Note: the PDK is modified. The flow below ran on ASAP7 with modified .lib files, in which the cells' delays, pin capacitances and power were randomly rescaled. The results are therefore not those of the original ASAP7. The other PDK files (.lef, .gds, wire RC) are unchanged.

File: src/rtl/beat_sequencer_if.sv
// Control pulses into and tempo/step outputs out of the beat sequencer.
// master drives the KEY pulses and observes the outputs; slave is the sequencer itself.
interface beat_sequencer_if #(
    parameter int NUM_STEPS = 8
);
    logic                         play_toggle;
    logic                         rewind;
    logic                         bpm_up;
    logic                         bpm_down;
    logic [$clog2(NUM_STEPS)-1:0] beat;
    logic                         step_tick;
    logic                         running;
    logic [7:0]                   bpm;

    modport master (
        output play_toggle, rewind, bpm_up, bpm_down,
        input  beat, step_tick, running, bpm
    );

    modport slave (
        input  play_toggle, rewind, bpm_up, bpm_down,
        output beat, step_tick, running, bpm
    );
endinterface

File: src/rtl/beat_sequencer.sv
// Tempo engine producing the step index for the LED display and drum voices.
// A phase accumulator (no divider) advances the beat at bpm*STEPS_PER_BEAT steps per minute.
module beat_sequencer #(
    parameter int CLK_HZ         = 50_000_000,
    parameter int NUM_STEPS      = 8,
    parameter int STEPS_PER_BEAT = 2,
    parameter int BPM_DEFAULT    = 120,
    parameter int BPM_MIN        = 60,
    parameter int BPM_MAX        = 240,
    parameter int BPM_STEP       = 4
) (
    input logic              clk,
    input logic              reset_n,
    beat_sequencer_if.slave  bus
);

    localparam int          BEAT_W     = $clog2(NUM_STEPS);
    localparam longint      LIMIT_WIDE = longint'(CLK_HZ) * longint'(60);
    localparam logic [32:0] LIMIT      = 33'(LIMIT_WIDE);

    localparam logic [0:0] STOPPED = 1'b0;
    localparam logic [0:0] RUNNING = 1'b1;

    logic [0:0]        state;
    logic [31:0]       acc;
    logic [BEAT_W-1:0] beat;
    logic              step_tick;
    logic              running;
    logic [7:0]        bpm;

    logic [15:0]       inc;
    logic [32:0]       sum;
    logic [32:0]       sum_wrapped;
    logic              wrap;
    logic [BEAT_W-1:0] beat_next;
    logic [8:0]        bpm_up_val;
    logic [7:0]        bpm_next;

    // Accumulator sum is kept one bit wider so LIMIT near 2^32 cannot alias.
    always_comb begin
        inc         = 16'(bpm) * 16'(STEPS_PER_BEAT);
        sum         = {1'b0, acc} + {17'd0, inc};
        wrap        = (sum >= LIMIT);
        sum_wrapped = sum - LIMIT;
        beat_next   = (beat == BEAT_W'(NUM_STEPS - 1)) ? '0 : beat + 1'b1;
    end

    always_comb begin
        bpm_up_val = {1'b0, bpm} + 9'(BPM_STEP);
        bpm_next   = bpm;
        if (bus.bpm_up && !bus.bpm_down) begin
            bpm_next = (bpm_up_val > 9'(BPM_MAX)) ? 8'(BPM_MAX) : bpm_up_val[7:0];
        end else if (bus.bpm_down && !bus.bpm_up) begin
            bpm_next = ({1'b0, bpm} < 9'(BPM_MIN + BPM_STEP)) ? 8'(BPM_MIN) : bpm - 8'(BPM_STEP);
        end
    end

    always_ff @(posedge clk or negedge reset_n) begin
        if (!reset_n) begin
            state     <= STOPPED;
            acc       <= '0;
            beat      <= '0;
            step_tick <= 1'b0;
            running   <= 1'b0;
            bpm       <= 8'(BPM_DEFAULT);
        end else begin
            step_tick <= 1'b0;
            bpm       <= bpm_next;
            case (state)
                STOPPED: begin
                    // Starting re-sounds the step already on display.
                    if (bus.play_toggle) begin
                        state     <= RUNNING;
                        running   <= 1'b1;
                        acc       <= '0;
                        step_tick <= 1'b1;
                        if (bus.rewind) begin
                            beat <= '0;
                        end
                    end else if (bus.rewind) begin
                        beat <= '0;
                        acc  <= '0;
                    end
                end
                RUNNING: begin
                    if (bus.play_toggle) begin
                        state   <= STOPPED;
                        running <= 1'b0;
                        if (bus.rewind) begin
                            beat <= '0;
                            acc  <= '0;
                        end
                    end else if (bus.rewind) begin
                        beat      <= '0;
                        acc       <= '0;
                        step_tick <= 1'b1;
                    end else if (wrap) begin
                        acc       <= sum_wrapped[31:0];
                        beat      <= beat_next;
                        step_tick <= 1'b1;
                    end else begin
                        acc <= sum[31:0];
                    end
                end
                default: begin
                    state   <= STOPPED;
                    running <= 1'b0;
                end
            endcase
        end
    end

    assign bus.beat      = beat;
    assign bus.step_tick = step_tick;
    assign bus.running   = running;
    assign bus.bpm       = bpm;

endmodule
File: src/flat_wrapper.sv
// flat-port wrapper written by rule: the top's interface ports become plain ports
module beat_sequencer_flat 
#(
    parameter int CLK_HZ         = 50_000_000,
    parameter int NUM_STEPS      = 8,
    parameter int STEPS_PER_BEAT = 2,
    parameter int BPM_DEFAULT    = 120,
    parameter int BPM_MIN        = 60,
    parameter int BPM_MAX        = 240,
    parameter int BPM_STEP       = 4
)
  (clk, reset_n, bus_play_toggle, bus_rewind, bus_bpm_up, bus_bpm_down, bus_beat, bus_step_tick, bus_running, bus_bpm);
  beat_sequencer_if #(.NUM_STEPS(NUM_STEPS)) bus_i ();
  input logic clk;
  input logic reset_n;
  input wire logic [$bits(bus_i.play_toggle)-1:0] bus_play_toggle;
  input wire logic [$bits(bus_i.rewind)-1:0] bus_rewind;
  input wire logic [$bits(bus_i.bpm_up)-1:0] bus_bpm_up;
  input wire logic [$bits(bus_i.bpm_down)-1:0] bus_bpm_down;
  output wire logic [$bits(bus_i.beat)-1:0] bus_beat;
  output wire logic [$bits(bus_i.step_tick)-1:0] bus_step_tick;
  output wire logic [$bits(bus_i.running)-1:0] bus_running;
  output wire logic [$bits(bus_i.bpm)-1:0] bus_bpm;
  assign bus_i.play_toggle = bus_play_toggle;
  assign bus_i.rewind = bus_rewind;
  assign bus_i.bpm_up = bus_bpm_up;
  assign bus_i.bpm_down = bus_bpm_down;
  assign bus_beat = bus_i.beat;
  assign bus_step_tick = bus_i.step_tick;
  assign bus_running = bus_i.running;
  assign bus_bpm = bus_i.bpm;
  beat_sequencer #(.CLK_HZ(CLK_HZ), .NUM_STEPS(NUM_STEPS), .STEPS_PER_BEAT(STEPS_PER_BEAT), .BPM_DEFAULT(BPM_DEFAULT), .BPM_MIN(BPM_MIN), .BPM_MAX(BPM_MAX), .BPM_STEP(BPM_STEP)) u_core (.clk(clk), .reset_n(reset_n), .bus(bus_i));
endmodule
File: config.mk
export PLATFORM = asap7
export DESIGN_NAME = beat_sequencer_flat
export DESIGN_NICKNAME = d
export VERILOG_FILES = /design/src/rtl/beat_sequencer_if.sv /design/src/rtl/beat_sequencer.sv /design/src/flat_wrapper.sv
export SDC_FILE = /design/constraint.sdc
export NUM_CORES = 1
export LEC_CHECK = 0
export ABC_CLOCK_PERIOD_IN_PS = 980
export BUFFER_PORTS_ARGS = -buffer_cell BUFx3_ASAP7_75t_R
export CAP_MARGIN = 15
export CELL_PAD_IN_SITES_DETAIL_PLACEMENT = 1
export CELL_PAD_IN_SITES_GLOBAL_PLACEMENT = 2
export CORE_MARGIN = 1.5
export CORE_UTILIZATION = 37
export CORNER = WC
export DETAILED_ROUTE_END_ITERATION = 10
export GPL_TIMING_DRIVEN = 0
export MAX_ROUTING_LAYER = M5
export PLACE_DENSITY = 0.79
export SYNTH_ARGS = -nofsm -noshare
export SYNTH_HDL_FRONTEND = slang
export SYNTH_SLANG_ARGS = --single-unit
export WC_NLDM_LIB_FILES = /design/modified/asap7sc7p5t_AO_RVT_SS_nldm_211120.lib /design/modified/asap7sc7p5t_INVBUF_RVT_SS_nldm_220122.lib /design/modified/asap7sc7p5t_OA_RVT_SS_nldm_211120.lib /design/modified/asap7sc7p5t_SIMPLE_RVT_SS_nldm_211120.lib /design/modified/asap7sc7p5t_SEQ_RVT_SS_nldm_220123.lib
File: constraint.sdc
# times in ps, capacitances in fF
create_clock -name clk -period 980 [get_ports clk]
set_input_delay 98 -clock clk [delete_from_list [all_inputs] [get_ports clk]]
set_output_delay 98 -clock clk [all_outputs]
set_load 2 [all_outputs]
File: asap7_excerpts/config.mk
# From asap7/config.mk (excerpt)
# The design's config.mk overrides what is set with ?=.
export DONT_USE_CELLS          = *x1p*_ASAP7* *xp*_ASAP7*
export DONT_USE_CELLS          += SDF* ICG*
export IO_PLACER_H             ?= M4
export IO_PLACER_V             ?= M5
export MIN_ROUTING_LAYER       ?= M2
export MIN_CLK_ROUTING_LAYER   ?= M4
export MAX_ROUTING_LAYER       ?= M7
File: asap7_excerpts/tech.lef
# From asap7/lef/asap7_tech_1x_201209.lef (excerpt)
LAYER M2
  TYPE ROUTING ;
  DIRECTION HORIZONTAL ;
  WIDTH 0.018 ;
  PITCH 0.045 0.036 ;
END M2
LAYER M3
  TYPE ROUTING ;
  DIRECTION VERTICAL ;
  PITCH 0.036 ;
  WIDTH 0.018 ;
END M3
LAYER M4
  TYPE ROUTING ;
  DIRECTION HORIZONTAL ;
  PITCH 0.048 ;
  WIDTH 0.024 ;
END M4
LAYER M5
  TYPE ROUTING ;
  DIRECTION VERTICAL ;
  PITCH 0.048 ;
  WIDTH 0.024 ;
END M5
LAYER M6
  TYPE ROUTING ;
  DIRECTION HORIZONTAL ;
  PITCH 0.064 ;
  WIDTH 0.032 ;
END M6
LAYER M7
  TYPE ROUTING ;
  DIRECTION VERTICAL ;
  PITCH 0.064 ;
  WIDTH 0.032 ;
  TYPE ROUTING ;
  DIRECTION VERTICAL ;
END M7
# From asap7/lef/asap7sc7p5t_28_R_1x_220121a.lef (excerpt)
SITE asap7sc7p5t
  CLASS CORE ;
  SIZE 0.054 BY 0.270 ;
END asap7sc7p5t
File: asap7_excerpts/setRC.tcl
# From asap7/setRC.tcl (excerpt)
# Resistance in kohm and capacitance in fF, per um of wire. Final timing uses extracted values instead.
set_layer_rc -layer M2 -resistance 4.62311E-02 -capacitance 1.84542E-01
set_layer_rc -layer M3 -resistance 3.63251E-02 -capacitance 1.53955E-01
set_layer_rc -layer M4 -resistance 2.03083E-02 -capacitance 1.89434E-01
set_layer_rc -layer M5 -resistance 1.93005E-02 -capacitance 1.71593E-01
set_layer_rc -layer M6 -resistance 1.18619E-02 -capacitance 1.76146E-01
set_layer_rc -layer M7 -resistance 1.25311E-02 -capacitance 1.47030E-01
set_wire_rc -signal -resistance 3.23151E-02 -capacitance 1.73323E-01
set_wire_rc -clock -resistance 5.13971E-02 -capacitance 1.44549E-01
File: asap7_excerpts/modified/cells.lib
/* Modified .lib (not the original ASAP7 values) */
/* An excerpt, not the whole library; the values are the modified ones that the flow read. It holds,
   for a selection of cell families, the type with the most total area after synthesis. Some cells
   of the worst setup path after layout are included. Some of that path's arcs have their delay
   table, with only the index points near the path's slews and loads. Of an arc's conditions, only
   those that set its delay on the path are kept. The other tables are samples, cut to their first
   index points. Units and nominal conditions, the same in each file, are given once. Other cells,
   attributes and tables are omitted. */
/* /design/modified/asap7sc7p5t_AO_RVT_SS_nldm_211120.lib (modified) */
library (asap7sc7p5t_AO_RVT_SS_nldm_211120) {
  delay_model : table_lookup;
  capacitive_load_unit (1,ff);
  leakage_power_unit : "1pW";
  time_unit : "1ps";
  voltage_unit : "1V";
  nom_voltage : 0.63;
  lu_table_template (delay_template_7x7_x1) {
    variable_1 : input_net_transition;
    variable_2 : total_output_net_capacitance;
  }
  power_lut_template (power_template_7x7_x1) {
    variable_1 : input_transition_time;
    variable_2 : total_output_net_capacitance;
  }
  cell (AO21x1_ASAP7_75t_R) {
    area : 0.08748;
    leakage_power () {
      value : 1260.5;
    }
    pin (Y) {
      direction : output;
      function : "(A1 * A2) + (B)";
      max_capacitance : 46.08;
      internal_power () {
        related_pin : "B";
        when : "(!A1 * !A2)";
        rise_power (power_template_7x7_x1) {
          index_1 ("5, 10");
          index_2 ("0.72, 1.44");
          values ( \
            "0.0957782, 0.0989202", \
            "0.0930038, 0.0962674" \
          );
        }
      }
    }
    pin (A1) {
      direction : input;
      capacitance : 0.39617;
    }
    pin (A2) {
      direction : input;
      capacitance : 0.406754;
    }
    pin (B) {
      direction : input;
      capacitance : 0.407439;
    }
  }
  cell (AOI21x1_ASAP7_75t_R) {
    area : 0.11664;
    pin (Y) {
      direction : output;
      function : "(!A1 * !B) + (!A2 * !B)";
      max_capacitance : 23.04;
      timing () {
        related_pin : "A2";
        timing_sense : negative_unate;
        timing_type : combinational;
        cell_fall (delay_template_7x7_x1) {
          index_1 ("10, 20, 40, 80");
          index_2 ("0.36, 0.72, 1.44, 2.88");
          values ( \
            "16.402, 18.9591, 23.9758, 33.896", \
            "20.0588, 22.9431, 28.131, 38.0821", \
            "25.6782, 29.0776, 35.164, 46.2585", \
            "33.599, 38.0964, 45.9071, 59.2369" \
          );
        }
      }
    }
    pin (A1) {
      direction : input;
      capacitance : 0.792677;
    }
    pin (A2) {
      direction : input;
      capacitance : 0.681721;
    }
    pin (B) {
      direction : input;
      capacitance : 0.821089;
    }
  }
  cell (AOI22x1_ASAP7_75t_R) {
    area : 0.1458;
    pin (Y) {
      direction : output;
      function : "(!A1 * !B1) + (!A1 * !B2) + (!A2 * !B1) + (!A2 * !B2)";
      max_capacitance : 46.08;
      timing () {
        related_pin : "A2";
        timing_sense : negative_unate;
        timing_type : combinational;
        when : "(A1 * !B1 * B2)";
        cell_rise (delay_template_7x7_x1) {
          index_1 ("20, 40");
          index_2 ("0.72, 1.44");
          values ( \
            "32.8216, 40.3315", \
            "41.3968, 49.8929" \
          );
        }
      }
    }
    pin (A1) {
      direction : input;
      capacitance : 0.760495;
    }
    pin (A2) {
      direction : input;
      capacitance : 0.864009;
    }
    pin (B1) {
      direction : input;
      capacitance : 0.693869;
    }
    pin (B2) {
      direction : input;
      capacitance : 0.79953;
    }
  }
}
/* /design/modified/asap7sc7p5t_INVBUF_RVT_SS_nldm_220122.lib (modified) */
library (asap7sc7p5t_INVBUF_RVT_SS_nldm_211120) {
  lu_table_template (delay_template_7x7_x1) {
    variable_1 : input_net_transition;
    variable_2 : total_output_net_capacitance;
  }
  cell (BUFx12f_ASAP7_75t_R) {
    area : 0.26244;
    pin (Y) {
      direction : output;
      function : "A";
      max_capacitance : 368.64;
      timing () {
        related_pin : "A";
        timing_sense : positive_unate;
        timing_type : combinational;
        cell_rise (delay_template_7x7_x1) {
          index_1 ("5, 10, 20, 40");
          index_2 ("5.76, 11.52");
          values ( \
            "19.0355, 22.6187", \
            "20.767, 24.3512", \
            "24.0771, 27.6381", \
            "29.9845, 33.5784" \
          );
        }
      }
    }
    pin (A) {
      direction : input;
      capacitance : 1.58833;
    }
  }
  cell (BUFx2_ASAP7_75t_R) {
    area : 0.0729;
    leakage_power () {
      value : 3149.45;
    }
    pin (Y) {
      direction : output;
      function : "A";
      max_capacitance : 92.16;
    }
    pin (A) {
      direction : input;
      capacitance : 0.369745;
    }
  }
  cell (INVx1_ASAP7_75t_R) {
    area : 0.04374;
    leakage_power () {
      value : 749.587;
    }
    pin (Y) {
      direction : output;
      function : "!A";
      max_capacitance : 46.08;
      timing () {
        related_pin : "A";
        timing_sense : negative_unate;
        timing_type : combinational;
        cell_rise (delay_template_7x7_x1) {
          index_1 ("5, 10, 20");
          index_2 ("0.72, 1.44, 2.88");
          values ( \
            "14.904, 21.935, 35.818", \
            "17.5583, 24.6377, 38.5366", \
            "22.815, 30.0432, 43.9734" \
          );
        }
      }
    }
    pin (A) {
      direction : input;
      capacitance : 0.422499;
    }
  }
}
/* /design/modified/asap7sc7p5t_OA_RVT_SS_nldm_211120.lib (modified) */
library (asap7sc7p5t_OA_RVT_SS_nldm_211120) {
  lu_table_template (delay_template_7x7_x1) {
    variable_1 : input_net_transition;
    variable_2 : total_output_net_capacitance;
  }
  cell (OAI21x1_ASAP7_75t_R) {
    area : 0.11664;
    leakage_power () {
      value : 2882.91;
    }
    pin (Y) {
      direction : output;
      function : "(!A1 * !A2) + (!B)";
      max_capacitance : 46.08;
      timing () {
        related_pin : "A2";
        timing_sense : negative_unate;
        timing_type : combinational;
        cell_rise (delay_template_7x7_x1) {
          index_1 ("5, 10, 20");
          index_2 ("0.72, 1.44, 2.88");
          values ( \
            "20.5741, 26.9032, 39.4593", \
            "22.4314, 28.764, 41.3698", \
            "25.9108, 32.2746, 44.8254" \
          );
        }
      }
    }
    pin (A1) {
      direction : input;
      capacitance : 0.976828;
    }
    pin (A2) {
      direction : input;
      capacitance : 0.830649;
    }
    pin (B) {
      direction : input;
      capacitance : 1.10918;
    }
  }
}
/* /design/modified/asap7sc7p5t_SIMPLE_RVT_SS_nldm_211120.lib (modified) */
library (asap7sc7p5t_SIMPLE_RVT_SS_nldm_211120) {
  lu_table_template (delay_template_7x7_x1) {
    variable_1 : input_net_transition;
    variable_2 : total_output_net_capacitance;
  }
  power_lut_template (power_template_7x7_x1) {
    variable_1 : input_transition_time;
    variable_2 : total_output_net_capacitance;
  }
  cell (AND2x2_ASAP7_75t_R) {
    area : 0.08748;
    leakage_power () {
      value : 3184.43;
    }
    pin (Y) {
      direction : output;
      function : "(A * B)";
      max_capacitance : 92.16;
      timing () {
        related_pin : "A";
        timing_sense : positive_unate;
        timing_type : combinational;
        cell_rise (delay_template_7x7_x1) {
          index_1 ("5, 10, 20");
          index_2 ("1.44, 2.88, 5.76");
          values ( \
            "26.6317, 31.9717, 41.3769", \
            "27.9737, 33.3111, 42.7229", \
            "30.4392, 35.7599, 45.1688" \
          );
        }
      }
    }
    pin (A) {
      direction : input;
      capacitance : 0.478821;
    }
    pin (B) {
      direction : input;
      capacitance : 0.524715;
    }
  }
  cell (MAJx2_ASAP7_75t_R) {
    area : 0.13122;
    leakage_power () {
      value : 2367.77;
    }
    pin (Y) {
      direction : output;
      function : "(A * B) + (A * C) + (B * C)";
      max_capacitance : 92.16;
      timing () {
        related_pin : "A";
        timing_sense : positive_unate;
        timing_type : combinational;
        cell_rise (delay_template_7x7_x1) {
          index_1 ("5, 10, 20");
          index_2 ("1.44, 2.88, 5.76");
          values ( \
            "52.6386, 62.4152, 79.3453", \
            "55.1708, 64.9201, 81.8709", \
            "60.4779, 70.2059, 87.1244" \
          );
        }
      }
    }
    pin (A) {
      direction : input;
      capacitance : 0.55588;
    }
    pin (B) {
      direction : input;
      capacitance : 1.04623;
    }
    pin (C) {
      direction : input;
      capacitance : 0.882621;
    }
  }
  cell (NAND2x1_ASAP7_75t_R) {
    area : 0.08748;
    leakage_power () {
      value : 1468.66;
    }
    pin (Y) {
      direction : output;
      function : "(!A) + (!B)";
      max_capacitance : 46.08;
      timing () {
        related_pin : "A";
        timing_sense : negative_unate;
        timing_type : combinational;
        cell_rise (delay_template_7x7_x1) {
          index_1 ("5, 10, 20");
          index_2 ("0.72, 1.44");
          values ( \
            "19.1722, 25.2514", \
            "21.2781, 27.4095", \
            "25.8092, 31.9034" \
          );
        }
      }
    }
    pin (A) {
      direction : input;
      capacitance : 0.675176;
    }
    pin (B) {
      direction : input;
      capacitance : 0.674844;
    }
  }
  cell (NOR2x1_ASAP7_75t_R) {
    area : 0.08748;
    leakage_power () {
      value : 1149.65;
    }
    pin (Y) {
      direction : output;
      function : "(!A * !B)";
      max_capacitance : 46.08;
      timing () {
        related_pin : "A";
        timing_sense : negative_unate;
        timing_type : combinational;
        cell_rise (delay_template_7x7_x1) {
          index_1 ("5, 10");
          index_2 ("0.72, 1.44");
          values ( \
            "13.2475, 17.6651", \
            "14.798, 19.2483" \
          );
        }
      }
    }
    pin (A) {
      direction : input;
      capacitance : 0.808576;
    }
    pin (B) {
      direction : input;
      capacitance : 0.821862;
    }
  }
  cell (OR2x2_ASAP7_75t_R) {
    area : 0.08748;
    leakage_power () {
      value : 2531.06;
    }
    pin (Y) {
      direction : output;
      function : "(A) + (B)";
      max_capacitance : 92.16;
    }
    pin (A) {
      direction : input;
      capacitance : 0.463573;
    }
    pin (B) {
      direction : input;
      capacitance : 0.477085;
    }
  }
  cell (OR5x1_ASAP7_75t_R) {
    area : 0.11664;
    pin (Y) {
      direction : output;
      function : "(A) + (B) + (C) + (D) + (E)";
      max_capacitance : 46.08;
      timing () {
        related_pin : "B";
        timing_sense : positive_unate;
        timing_type : combinational;
        cell_fall (delay_template_7x7_x1) {
          index_1 ("10, 20");
          index_2 ("1.44, 2.88, 5.76");
          values ( \
            "107.061, 123.889, 150.919", \
            "109.734, 126.499, 153.653" \
          );
        }
      }
    }
    pin (A) {
      direction : input;
      capacitance : 0.473397;
    }
    pin (B) {
      direction : input;
      capacitance : 0.426044;
    }
    pin (C) {
      direction : input;
      capacitance : 0.42453;
    }
    pin (D) {
      direction : input;
      capacitance : 0.425785;
    }
    pin (E) {
      direction : input;
      capacitance : 0.462237;
    }
  }
  cell (TIEHIx1_ASAP7_75t_R) {
    area : 0.04374;
    leakage_power () {
      value : 1.85077;
    }
    pin (H) {
      direction : output;
      function : "1";
    }
  }
  cell (XNOR2x2_ASAP7_75t_R) {
    area : 0.16038;
    leakage_power () {
      value : 3050.36;
    }
    pin (Y) {
      direction : output;
      function : "(A * B) + (!A * !B)";
      max_capacitance : 92.16;
      timing () {
        related_pin : "A";
        timing_sense : positive_unate;
        timing_type : combinational;
        when : "B";
        cell_rise (delay_template_7x7_x1) {
          index_1 ("5, 10, 20");
          index_2 ("1.44, 2.88");
          values ( \
            "44.794, 53.0607", \
            "46.653, 54.9227", \
            "50.3169, 58.5714" \
          );
        }
      }
      internal_power () {
        related_pin : "B";
        when : "!A";
        rise_power (power_template_7x7_x1) {
          index_1 ("5, 10");
          index_2 ("1.44, 2.88, 5.76");
          values ( \
            "0.58829, 0.596683, 0.604808", \
            "0.582907, 0.591124, 0.59928" \
          );
        }
      }
    }
    pin (A) {
      direction : input;
      capacitance : 0.676643;
    }
    pin (B) {
      direction : input;
      capacitance : 0.644093;
    }
  }
}
/* /design/modified/asap7sc7p5t_SEQ_RVT_SS_nldm_220123.lib (modified) */
library (asap7sc7p5t_SEQ_RVT_SS_nldm_220123) {
  lu_table_template (delay_template_7x7) {
    variable_1 : input_net_transition;
    variable_2 : total_output_net_capacitance;
  }
  power_lut_template (passive_power_template_7x1) {
    variable_1 : input_transition_time;
  }
  cell (DFFASRHQNx1_ASAP7_75t_R) {
    area : 0.37908;
    leakage_power () {
      value : 3643.99;
    }
    pin (QN) {
      direction : output;
      function : "IQN";
      max_capacitance : 46.08;
      timing () {
        related_pin : "CLK";
        timing_sense : non_unate;
        timing_type : rising_edge;
        cell_fall (delay_template_7x7) {
          index_1 ("10, 20, 40");
          index_2 ("1.44, 2.88");
          values ( \
            "89.7206, 103.635", \
            "93.3251, 107.244", \
            "100.091, 114.02" \
          );
        }
      }
    }
    pin (CLK) {
      direction : input;
      capacitance : 0.316807;
      internal_power () {
        when : "(!D * !RESETN * !SETN * !QN)";
        rise_power (passive_power_template_7x1) {
          index_1 ("5, 10, 20");
          values ( \
            "0.309911, 0.307616, 0.303981" \
          );
        }
      }
    }
    pin (D) {
      direction : input;
      capacitance : 0.385302;
    }
    pin (RESETN) {
      direction : input;
      capacitance : 0.513938;
    }
    pin (SETN) {
      direction : input;
      capacitance : 0.749279;
    }
    ff (IQN,IQNN) {
      clear : "!SETN";
      clocked_on : "CLK";
      next_state : "!D";
      preset : "!RESETN";
    }
  }
}
The following results are with the modified .lib, not the original.
Cells and area after synthesis, for the excerpt's cell types
Cells by type
  DFFASRHQNx1: count 41, area of all instances 15.542 µm²
  XNOR2x2: count 20, area of all instances 3.208 µm²
  AO21x1: count 31, area of all instances 2.712 µm²
  BUFx2: count 36, area of all instances 2.624 µm²
  NOR2x1: count 24, area of all instances 2.100 µm²
  OAI21x1: count 18, area of all instances 2.100 µm²
  NAND2x1: count 22, area of all instances 1.925 µm²
  INVx1: count 37, area of all instances 1.618 µm²
  AND2x2: count 16, area of all instances 1.400 µm²
  OR2x2: count 16, area of all instances 1.400 µm²
  AOI21x1: count 10, area of all instances 1.166 µm²
  MAJx2: count 6, area of all instances 0.787 µm²
  OR5x1: count 5, area of all instances 0.583 µm²
  AOI22x1: count 2, area of all instances 0.292 µm²
  TIEHIx1: count 1, area of all instances 0.044 µm²
  types not in the excerpt (28): count 135, area of all instances 15.746 µm²
  total: count 420, area of all instances 53.246 µm²

Worst setup path after layout, arc by arc
Loads are pin plus wire capacitance. Wire resistance can move a delay away from a plain table lookup.
Start of the path
  path kind: reg-to-reg
  launch clock arrival: 73.0 ps
Arc by arc
  DFFASRHQNx1: pins CLK -> QN, transitions rise -> fall, input wire delay 0.0 ps, slew at the input 31.9 ps, fanout 3, output load 2.25 fF, arc delay 105.1 ps
  BUFx6f: pins A -> Y, transitions fall -> fall, input wire delay 0.1 ps, slew at the input 53.1 ps, fanout 2, output load 1.17 fF, arc delay 33.6 ps
  OA22x2: pins B1 -> Y, transitions fall -> fall, input wire delay 0.1 ps, slew at the input 10.1 ps, fanout 1, output load 0.61 fF, arc delay 51.5 ps
  OR5x1: pins B -> Y, transitions fall -> fall, input wire delay 0.1 ps, slew at the input 19.8 ps, fanout 3, output load 2.65 fF, arc delay 123.6 ps
  AO211x2: pins A1 -> Y, transitions fall -> fall, input wire delay 0.4 ps, slew at the input 71.1 ps, fanout 1, output load 0.55 fF, arc delay 67.7 ps
  OA211x2: pins B -> Y, transitions fall -> fall, input wire delay 0.1 ps, slew at the input 20.5 ps, fanout 2, output load 1.89 fF, arc delay 81.7 ps
  AOI21x1: pins A1 -> Y, transitions fall -> rise, input wire delay 0.2 ps, slew at the input 36.5 ps, fanout 3, output load 2.25 fF, arc delay 49.7 ps
  OA211x2: pins A1 -> Y, transitions rise -> rise, input wire delay 0.3 ps, slew at the input 73.3 ps, fanout 3, output load 2.65 fF, arc delay 86.3 ps
  AOI21x1: pins A2 -> Y, transitions rise -> fall, input wire delay 0.4 ps, slew at the input 43.8 ps, fanout 1, output load 1.03 fF, arc delay 32.6 ps
  BUFx6f: pins A -> Y, transitions fall -> fall, input wire delay 0.1 ps, slew at the input 36.7 ps, fanout 6, output load 3.97 fF, arc delay 32.5 ps
  OAI21x1: pins A2 -> Y, transitions fall -> rise, input wire delay 0.4 ps, slew at the input 13.4 ps, fanout 1, output load 0.99 fF, arc delay 26.0 ps
  BUFx6f: pins A -> Y, transitions rise -> rise, input wire delay 0.1 ps, slew at the input 51.9 ps, fanout 4, output load 5.57 fF, arc delay 34.7 ps
  BUFx12f: pins A -> Y, transitions rise -> rise, input wire delay 1.8 ps, slew at the input 20.4 ps, fanout 9, output load 9.62 fF, arc delay 26.0 ps
  BUFx12f: pins A -> Y, transitions rise -> rise, input wire delay 1.5 ps, slew at the input 18.5 ps, fanout 10, output load 9.09 fF, arc delay 25.2 ps
  AOI21x1: pins A2 -> Y, transitions rise -> fall, input wire delay 1.9 ps, slew at the input 17.9 ps, fanout 2, output load 1.54 fF, arc delay 27.9 ps
  OR3x1: pins C -> Y, transitions fall -> fall, input wire delay 0.1 ps, slew at the input 39.0 ps, fanout 1, output load 0.94 fF, arc delay 77.2 ps
  AOI22x1: pins A2 -> Y, transitions fall -> rise, input wire delay 0.1 ps, slew at the input 33.0 ps, fanout 1, output load 0.83 fF, arc delay 39.6 ps
At the end point
  arrival: 1001.7 ps
  data required time: 1018.5 ps
  setup slack: 16.9 ps

The following results are with the modified .lib, not the original.
==> run_results.csv <==
group,metric,value,unit
clocking,cts_hold_buf,0,
clocking,cts_buffers,5,
sta,tns,0,ps
detailed_routing,drt-m2-wl,503,um
clocking,path_clk_slew,32,ps
detailed_routing,top_layer_used,"M5",
critical_path,cp-end-kind,"flop",
critical_path,required,1019,ps
detailed_routing,drt-total-wl,1200,um
placement,gp_congestion,0.550,
detailed_routing,final_antenna_net_count,0,
final_layout,diodes,0,
floorplanning,initial_core_util,0.384,
power,leakagePower,1.07,uW
detailed_routing,post_drt_wl_per_cell,2.04,um
critical_path,startpoint_type,"flop",
sta,finalCritPeriodShare,0.983,
power,vdd_ir_drop_max,1520,uV
final_layout,final_util,0.455,
sta,rsz0062_at_grt,"yes",
synth,synth_flop_cell,"DFFASRHQNx1",
job,drv_cap,0,
synth,synth.area.top_cells,"DFFASRHQNx1, XNOR2x2, AO21x1",
power,power.density,3500,nW/um2
detailed_routing,wl_m4,49,um
floorplanning,num_rows,43,
sta,fin_crit,963,ps
synth,synth_top_cell_area_share,0.292,
synth,synth-seq-cells,41,
placement,io_buffers,15,
floorplanning,die_y,15.0,um
final_layout,layout.nets,506,
critical_path,cp_max_fo,10,
clocking,clk_path_buf_depth,2,
detailed_routing,drcViolationCount,0,
floorplanning,io_pins,19,
synth,synth.distinct_cells,43,
clocking,clkSinkCount,41,
final_layout,nFillCells,921,
sta,tightest_slew,152,ps
clocking,clk_latency,73,ps
grt,grt_max_degree,42,
synth,seq_area_frac_synth,0.292,
synth,synthesis.area,53.2,um2
placement,dp_hpwl,847,um
final_layout,register_area,15.5,um2
clocking,cts_tree,"done",
synth,synthCells,420,
detailed_routing,drt_iter0_markers,56,
sta,finalSetupViolCount,0,
detailed_routing,dr.pass1.iters,3,
final_layout,area_growth,18.4,%
clocking,root_buffer,"BUFx4",
detailed_routing,viasPerCell,6.79,
sta,final-max-slew-violation-count,0,
clocking,htreeDepth,2,
detailed_routing,wl_m3,622,um
sta,hold_viol_final,0,
grt,overflow,0,
min_path,min_path_type,"in -> async",
synth,synthArstFlopShare,1.00,
critical_path,crit_type,"reg -> reg",
final_layout,multiInputGateArea,31.4,um2
sta,fmax,1040,MHz
status,status,"completed",
grt,grt_pass1_wl,1910,um
critical_path,crit_arrival,1002,ps
floorplanning,die_area,225,um2
sta,max_slew_margin,0.524,
synth,syn_avg_cell_area,0.127,um2
final_layout,drive_above_1_share,0.371,
sta,skew,4.41,ps
detailed_routing,vias,3983,
synth,synth_top_area_cell,"DFFASRHQNx1",
floorplanning,die_w,15.0,um
floorplanning,core,139,um2
synth,ys_warn_count,1,
grt,grt_pass1_vias,3875,
grt,grtUsageTotal,0.0858,
## stage by stage
stage	power, uW	cells	instance area [um2]	setup slack (ps)	hold slack [ps]
3_5_place_dp	183	562	58.9	-83.6	93.2
5_1_grt	229	587	63.0	-20.5	43.9
6_report	221	587	63.0	16.9	41.6
4_1_cts	218	580	61.5	1.84	42.3
2_1_floorplan	165	461	55.0	24.3	56.0
3_3_place_gp	182	562	58.9	-75.2	91.6
## area by class of cell
type	count	area share
Buffer	50	0.0752
Clock buffer	7	0.0146
Clock inverter	1	0.00139
Inverter	39	0.0285
Multi-Input combinational cell	286	0.498
Sequential cell	41	0.247
Tap cell	86	0.0398
Tie cell	43	0.0298
Timing Repair Buffer	34	0.0666
## cells in the mapped netlist (all sizes together), types with 6 or more instances
cell type,instances
OR2,16
NOR2,24
AND2,16
DFFASRHQN,41
OA21,16
MAJ,6
OAI22,6
XNOR2,24
OAI21,18
AO32,16
NAND2,23
AND4,10
OA211,7
AO21,31
INV,39
AOI21,10
AND3,13
BUF,52
OR3,16
OR4,7
## layout by cell type (no fill, tap or decap), types with 18 or more instances in the layout
cell | netlist | final
DFFASRHQNx1 | 41 | 41
XNOR2x2 | 20 | 20
AO21x1 | 31 | 31
BUFx3 | 6 | 21
INVx1 | 37 | 37
TIEHIx1 | 1 | 41
NAND2x1 | 22 | 22
BUFx2 | 36 | 32
NOR2x1 | 24 | 24
OAI21x1 | 18 | 18
BUFx6f | 6 | 25
## cell families (layout without fill, tap and decap cells)
family	count (synthesis)	count (layout)	synth area share
flops	41	41	0.292
xor+xnor	27	27	0.0827
other cells	2	43	0.00164
compound gates	121	121	0.265
fa+ha+maj	6	6	0.0148
buf+inv	91	131	0.117
simple gates	132	132	0.227
## critical path: stages (launching register included)
cell and delay [ps]:
DFFASRHQNx1 105, BUFx6f 34, OA22x2 52, OR5x1 124, AO211x2 68, OA211x2 82
AOI21x1 50, OA211x2 86, AOI21x1 33, BUFx6f 33, OAI21x1 26, BUFx6f 35
BUFx12f 26, BUFx12f 25, AOI21x1 28, OR3x1 77, AOI22x1 40
## path summary, 6_finish.rpt
check                                  start  cells after the start  slack (ps)                 to
max                        u_core.bus.bpm[3]                     16          17     u_core.acc[13]
max reg2reg                u_core.bus.bpm[3]                     16          17     u_core.acc[13]
min in group clk                bus_bpm_down                      3          89  u_core.bus.bpm[6]
min reg2reg                   u_core.acc[21]                      1          93     u_core.acc[21]
max in group asynchronous            reset_n                      1         863  u_core.bus.bpm[4]
min                                  reset_n                      1          42     u_core.acc[12]
## where the power goes
group	internal [uW]	total [uW]	switching, uW
Combinational	80.6	132	50.6
Sequential	53.9	56.9	2.91
Clock	19.8	31.6	11.7
Total	154	221	65.3
## routing by layer
layer  vias to the layer above  track usage
M7                           -            -
M6                           0            -
M5                           0       0.0159
M4                          18       0.0125
M3                         107        0.142
M2                        2307        0.146
M1                        1551            -
## registers in the layout (all words and copies together) (netlist names)
signal,count
u_core.bus.step_tick,1
u_core.state,1
u_core.acc,29
u_core.bus.running,1
u_core.bus.bpm,6
u_core.bus.beat,3
## timing repair
| item | 4_1_cts | 5_1_grt |
|---|---|---|
| setup buffers | 10 | 9 |
| pin swaps | 12 | 25 |
| endpoints found under the hold margin | 0 | 0 |
| gates resized for setup | 4 | 7 |
| setup endpoints to repair | 21 | 16 |
Power figures use the tool's default switching activity.
